===== src/rtl/sy_pkg.sv =====
// Shared types and widths for the fetch queue.
package sy_pkg;

  localparam int unsigned AWTH = 32;
  localparam int unsigned IWTH = 32;
  localparam int unsigned CAUSE_WTH = 5;

  // Fetch exception descriptor.
  typedef struct packed {
    logic                 valid;
    logic [CAUSE_WTH-1:0] cause;
  } excp_t;

  // One buffered fetch result.
  typedef struct packed {
    logic [AWTH-1:0] pc;
    logic [AWTH-1:0] npc;
    logic [IWTH-1:0] instr;
    logic            is_c;
    excp_t           excp;
  } fq_entry_t;

endpackage


===== src/rtl/sy_fifo_ptr.sv =====
// Pointer and occupancy manager for a power-of-two circular buffer.
// Flush has priority over push/pop and returns everything to zero.
module sy_fifo_ptr #(
  parameter int unsigned DEPTH   = 4,
  parameter int unsigned CNT_WTH = $clog2(DEPTH) + 1
) (
  input  logic                     clk,
  input  logic                     rst_n,
  input  logic                     push,
  input  logic                     pop,
  input  logic                     flush,
  output logic [$clog2(DEPTH)-1:0] wr_ptr,
  output logic [$clog2(DEPTH)-1:0] rd_ptr,
  output logic [CNT_WTH-1:0]       cnt,
  output logic                     full,
  output logic                     empty
);

  localparam int unsigned PTR_WTH = $clog2(DEPTH);

  // Pointers wrap naturally at DEPTH; count tracks push/pop imbalance.
  always_ff @(posedge clk or negedge rst_n) begin
    if (!rst_n) begin
      wr_ptr <= '0;
      rd_ptr <= '0;
      cnt    <= '0;
    end else if (flush) begin
      wr_ptr <= '0;
      rd_ptr <= '0;
      cnt    <= '0;
    end else begin
      if (push) wr_ptr <= wr_ptr + PTR_WTH'(1);
      if (pop)  rd_ptr <= rd_ptr + PTR_WTH'(1);
      case ({push, pop})
        2'b10:   cnt <= cnt + CNT_WTH'(1);
        2'b01:   cnt <= cnt - CNT_WTH'(1);
        default: cnt <= cnt;
      endcase
    end
  end

  assign full  = (cnt == CNT_WTH'(DEPTH));
  assign empty = (cnt == '0);

endmodule


===== src/rtl/sy_ppl_fet_queue.sv =====
// Fetch-to-decode instruction queue. Stops accepting after a faulting
// entry is queued until the next flush.
// Optional: define SY_FET_QUEUE_BYPASS_EN for a zero-latency path from
// fetch to decode when the queue is empty.
module sy_ppl_fet_queue
  import sy_pkg::*;
#(
  parameter int unsigned DEPTH   = 4,
  parameter int unsigned CNT_WTH = $clog2(DEPTH) + 1
) (
  input  logic               clk_i,
  input  logic               rst_i,
  input  logic               flush_i,
  input  logic               fet_fq__vld_i,
  output logic               fq_fet__rdy_o,
  input  logic [AWTH-1:0]    fet_fq__pc_i,
  input  logic [AWTH-1:0]    fet_fq__npc_i,
  input  logic [IWTH-1:0]    fet_fq__instr_i,
  input  logic               fet_fq__is_compressed_i,
  input  excp_t              fet_fq__excp_i,
  output logic               fq_dec__vld_o,
  input  logic               dec_fq__rdy_i,
  output logic [AWTH-1:0]    fq_dec__pc_o,
  output logic [AWTH-1:0]    fq_dec__npc_o,
  output logic [IWTH-1:0]    fq_dec__instr_o,
  output logic               fq_dec__is_compressed_o,
  output excp_t              fq_dec__excp_o,
  output logic [CNT_WTH-1:0] fq__cnt_o
);

  localparam int unsigned PTR_WTH = $clog2(DEPTH);

  typedef enum logic {FQ_RUN, FQ_FENCE} fq_state_e;

  fq_state_e          state;
  fq_entry_t          mem [DEPTH];
  fq_entry_t          in_entry;
  fq_entry_t          head;
  logic [PTR_WTH-1:0] wr_ptr;
  logic [PTR_WTH-1:0] rd_ptr;
  logic [CNT_WTH-1:0] cnt;
  logic               full;
  logic               empty;
  logic               push_hs;
  logic               push_arr;
  logic               pop_arr;
  logic               byp;

  assign in_entry.pc    = fet_fq__pc_i;
  assign in_entry.npc   = fet_fq__npc_i;
  assign in_entry.instr = fet_fq__instr_i;
  assign in_entry.is_c  = fet_fq__is_compressed_i;
  assign in_entry.excp  = fet_fq__excp_i;

  // Acceptance depends only on registered state and count.
  assign fq_fet__rdy_o = (state == FQ_RUN) && !full;
  assign push_hs       = fet_fq__vld_i && fq_fet__rdy_o;

`ifdef SY_FET_QUEUE_BYPASS_EN
  // Empty queue forwards the fetch entry straight to decode.
  assign byp = empty && (state == FQ_RUN) && !flush_i && fet_fq__vld_i;
`else
  assign byp = 1'b0;
`endif

  // A bypassed entry taken by decode never touches the array.
  assign push_arr = push_hs && !(byp && dec_fq__rdy_i);
  assign pop_arr  = !empty && dec_fq__rdy_i;

  sy_fifo_ptr #(
    .DEPTH   (DEPTH),
    .CNT_WTH (CNT_WTH)
  ) u_ptr (
    .clk    (clk_i),
    .rst_n  (rst_i),
    .push   (push_arr),
    .pop    (pop_arr),
    .flush  (flush_i),
    .wr_ptr (wr_ptr),
    .rd_ptr (rd_ptr),
    .cnt    (cnt),
    .full   (full),
    .empty  (empty)
  );

  // Entry storage; flush leaves contents alone since pointers are reset.
  always_ff @(posedge clk_i or negedge rst_i) begin
    if (!rst_i) begin
      for (int i = 0; i < int'(DEPTH); i++) mem[i] <= '0;
    end else if (push_arr && !flush_i) begin
      mem[wr_ptr] <= in_entry;
    end
  end

  // RUN/FENCE control: fence on a queued fault, release only on flush.
  always_ff @(posedge clk_i or negedge rst_i) begin
    if (!rst_i) begin
      state <= FQ_RUN;
    end else begin
      case (state)
        FQ_RUN: begin
          if (!flush_i && push_hs && fet_fq__excp_i.valid) state <= FQ_FENCE;
        end
        FQ_FENCE: begin
          if (flush_i) state <= FQ_RUN;
        end
        default: state <= FQ_RUN;
      endcase
    end
  end

  assign head = byp ? in_entry : mem[rd_ptr];

  assign fq_dec__vld_o           = !empty || byp;
  assign fq_dec__pc_o            = head.pc;
  assign fq_dec__npc_o           = head.npc;
  assign fq_dec__instr_o         = head.instr;
  assign fq_dec__is_compressed_o = head.is_c;
  assign fq_dec__excp_o          = head.excp;
  assign fq__cnt_o               = cnt;

endmodule


===== config.mk =====
export PLATFORM = asap7
export DESIGN_NAME = sy_ppl_fet_queue
export DESIGN_NICKNAME = d
export VERILOG_FILES = /design/src/rtl/sy_pkg.sv /design/src/rtl/sy_fifo_ptr.sv /design/src/rtl/sy_ppl_fet_queue.sv
export SDC_FILE = /design/constraint.sdc
export NUM_CORES = 1
export LEC_CHECK = 0
export ABC_AREA = 1
export ABC_CLOCK_PERIOD_IN_PS = 334
export BUFFER_PORTS_ARGS = -buffer_cell BUFx2_ASAP7_75t_R
export CAP_MARGIN = 20
export CORE_ASPECT_RATIO = 0.8
export CORE_MARGIN = 1
export CORE_UTILIZATION = 55
export CORNER = TC
export CTS_CLUSTER_DIAMETER = 25
export CTS_CLUSTER_SIZE = 30
export DETAILED_ROUTE_END_ITERATION = 7
export GPL_TIMING_DRIVEN = 0
export PLACE_DENSITY = 0.76
export SYNTH_ARGS = -nofsm -noshare
export SYNTH_HDL_FRONTEND = slang
export SYNTH_SLANG_ARGS = --single-unit

===== constraint.sdc =====
# times in ps, capacitances in fF
create_clock -name clk_i -period 334 [get_ports clk_i]
set_input_delay 66.8 -clock clk_i [delete_from_list [all_inputs] [get_ports clk_i]]
set_output_delay 66.8 -clock clk_i [all_outputs]
set_load 5 [all_outputs]

==> reports/results.tsv <==
stage	metric	value	unit
setup_path	r2r_end	mem[167]$_DFFE_PN0P_	
finish	regArea	159	um2
outcome	status	complete, but fails checks	
setup_path	worstPathRequired	267	ps
setup_path	worstPathArrival	340	ps
global_routing	grt_pass1_wl	12600	um
routing	wl_m2	2770	um
global_routing	grt.total_usage	0.143	
sta	fin_ws	-73.2	ps
power	p_int	4.44	mW
finish	stdcell_count	3290	
sta	max_slew_margin	0.142	
clocking	cts_inserted_buffers	17	
clocking	cts_tree	built	
floorplan	die-width	29.2	um
synthesis	yosysSeqAreaShare	0.490	
synthesis	synth_warnings	1	
placement	io_buffers	215	
finish	num-fill-cells	3011	
floorplan	dieArea	693	um2
min_path	hold-path-cell-count	2	
finish	multi_input_area	135	um2
min_path	hold_path_end	mem[112]$_DFFE_PN0P_	
placement	dp_hpwl	5820	um
floorplan	num_io_pins	216	
sta	setup_violations	103	
sta	fmax	2.46	GHz
power	power_density	19100	nW/um2
min_path	hold_path_class	in -> reg	
placement	gp_congestion	0.601	
finish	drive_gt1_frac	0.215	
clocking	clk_latency	91	ps
power	swShare	0.403	
finish	diodes	0	
setup_path	crit_type	reg -> out	
finish	final_area	391	um2
routing	viasPerCell	7.52	
clocking	cts.sinks	420	
power	p_comb_frac	0.528	
sta	finalCriticalPeriod	407	ps
routing	antenna_left	0	
routing	top_layer	M6	
clocking	root_buffer	BUFx8	
floorplan	die_y	23.7	um
power	switchingPower	3.00	mW
finish	area_growth	20.2	%
sta	tightest_slew	274	ps
floorplan	coreArea	586	um2
sta	drv_slew	0	
setup_path	r2r_setup_slack	5	ps
floorplan	rows	80	
clocking	cts.reportedPaths.clkPinSlew	29	ps
routing	drc	0	
sta	grt_setup_unrepaired	true	
global_routing	grt_pass1_vias	22365	
placement	placed_area	367	um2
power	power_frac_seq	0.366	
min_path	worstHoldStart	fet_fq__instr_i[2]	
setup_path	r2r_start	u_ptr.cnt[0]$_DFFE_PN0P_	
floorplan	start_util	0.555	
sta	clock_skew	10.5	ps
routing	wl_m4	1280	um
outcome	violations	negative setup slack	
setup_path	cp-end-kind	primary output	
synthesis	ys_ff_latch	420	
setup_path	r2r_cells	10	
sta	finalCritPeriodShare	1.22	
routing	drtIter0Drc	583	
power	p_total	7.44	mW
placement	place_inst	3146	
synthesis	synthDistinctLibCells	24	
sta	whs	2.91	ps
routing	num_vias	24749	
synthesis	syn_avg_cell_area	0.141	um2
setup_path	cp-start-kind	flop	
global_routing	grt_max_degree	94	
clocking	clockBufferDepth	3	
power	p_clk_frac	0.105	
flow_run	cap_viol_max_count	0	
synthesis	synth_cells	2306	
routing	routed_wl	8400	um
power	cellLeakagePower	289	nW
sta	hold_viol	0	
routing	firstDrtPassIters	4	
finish	nets	3199	
synthesis	syn_area	325	um2
routing	wl_m3	4120	um
routing	wl_per_cell	2.55	um
setup_path	worstPathMaxFanout	6	
clocking	htreeDepth	1	
global_routing	grt_remaining_overflow	0	
power	peakVddDrop	10.1	mV
==> cell usage after synthesis, drive strengths merged <==
cell / instances / area (um2)
XOR2: 1 / 0.160
NOR2: 108 / 9.51
DFFASRHQN: 420 / 159
NAND2: 216 / 19.1
OA21: 106 / 10.8
BUF: 183 / 16.5
AO21: 516 / 45.1
INV: 322 / 14.1
AND2: 3 / 0.262
AND3: 3 / 0.262
NAND3: 1 / 0.160
AOI21: 6 / 0.700
OAI21: 416 / 48.5
AO22: 1 / 0.131
OR3: 3 / 0.262
TIEHI: 1 / 0.0437
==> timing repair <==
action                     CTS  global route
gates resized for setup    250            56
setup endpoints to repair  313           239
setup buffers               13             2
pin swaps                   11            35
hold endpoints to repair   153            41
cloned                       7             6
hold buffers                80            23
==> flip-flops by register name (all words and copies together) (netlist names) <==
register      flops
u_ptr.wr_ptr      2
mem             412
u_ptr.cnt         3
state             1
u_ptr.rd_ptr      2
==> power groups by stage <==
stage	Combinational (mW)	Sequential, mW	Clock, mW
floorplan	2.87	2.70	0
global placement	3.53	2.77	0
detailed placement	3.58	2.76	0
CTS	3.86	2.72	0.786
global route	4.08	2.76	0.823
finish	3.93	2.73	0.784
==> stage by stage <==
step / util / setup WS, ps / setup TNS (ps)
4_1_cts: 0.659 / -66.4 / -6310
5_1_grt: 0.667 / -82.2 / -7517
3_3_place_gp: 0.623 / -547 / -209335
6_report: 0.667 / -73.2 / -6652
3_5_place_dp: 0.627 / -40.7 / -4063
2_1_floorplan: - / 33.8 / 0
==> cell usage in the layout, fill, tap and decap left out, types with 4 or more instances in the layout <==
cell / count
AO21x1: 516
NOR2x1: 107
AOI21x1: 6
BUFx6f: 49
BUFx24: 5
BUFx5: 10
BUFx2: 242
BUFx3: 177
NAND2x2: 4
BUFx8: 4
NAND2x1: 212
OAI21x1: 416
BUFx4f: 16
TIEHIx1: 420
DFFASRHQNx1: 420
INVx1: 319
OA21x2: 106
BUFx16f: 14
BUFx12f: 26
==> worst max path at each step <==
stage,from,end,slack (ps),depth (start not counted)
after floorplan,u_ptr.rd_ptr[1]$_DFFE_PN0P_,fq_dec__instr_o[31],34,7
after global placement,rst_i,mem[249]$_DFFE_PN0P_,-547,1
after detailed placement,u_ptr.rd_ptr[1]$_DFFE_PN0P_,fq_dec__npc_o[16],-41,8
after CTS,u_ptr.rd_ptr[0]$_DFFE_PN0P_,fq_dec__npc_o[16],-66,8
after global routing,u_ptr.rd_ptr[1]$_DFFE_PN0P_,fq_dec__npc_o[16],-82,8
final,u_ptr.rd_ptr[1]$_DFFE_PN0P_,fq_dec__pc_o[7],-73,8
==> critical path, cell delays in order, from the launching register on <==
cell	delay, ps
DFFASRHQNx1	63
BUFx6f	25
INVx6	12
BUFx12f	21
BUFx4	34
AO21x1	24
AO21x1	24
NAND2x1	14
BUFx3	24
==> per-layer routing <==
metal,track usage,up-vias
M1,-,8611
M2,0.353,13655
M3,0.293,2271
M4,0.0333,208
M5,0.0227,4
M6,0,0
M7,0,-
==> final cells by class <==
| class | count | share of cell area |
|---|---|---|
| multi-input combinational | 1380 | 0.346 |
| timing repair buffer | 349 | 0.0797 |
| tie | 420 | 0.0470 |
| sequential | 420 | 0.408 |
| tap | 201 | 0.0150 |
| clock buffer | 17 | 0.0128 |
| timing repair inverter | 1 | 0.000149 |
| inverter | 322 | 0.0364 |
| buffer | 180 | 0.0555 |
==> cell families (layout without fill, tap and decap cells) <==
family | after synthesis | after routing | synth area share
buffers and inverters | 505 | 869 | 0.0943
XOR/XNOR | 1 | 1 | 0.000494
AO/OA/AOI/OAI | 1045 | 1045 | 0.324
AND/OR/NAND/NOR | 334 | 334 | 0.0910
flip-flops | 420 | 420 | 0.490
other | 1 | 420 | 0.000135
(Power assumes the default switching activity.)
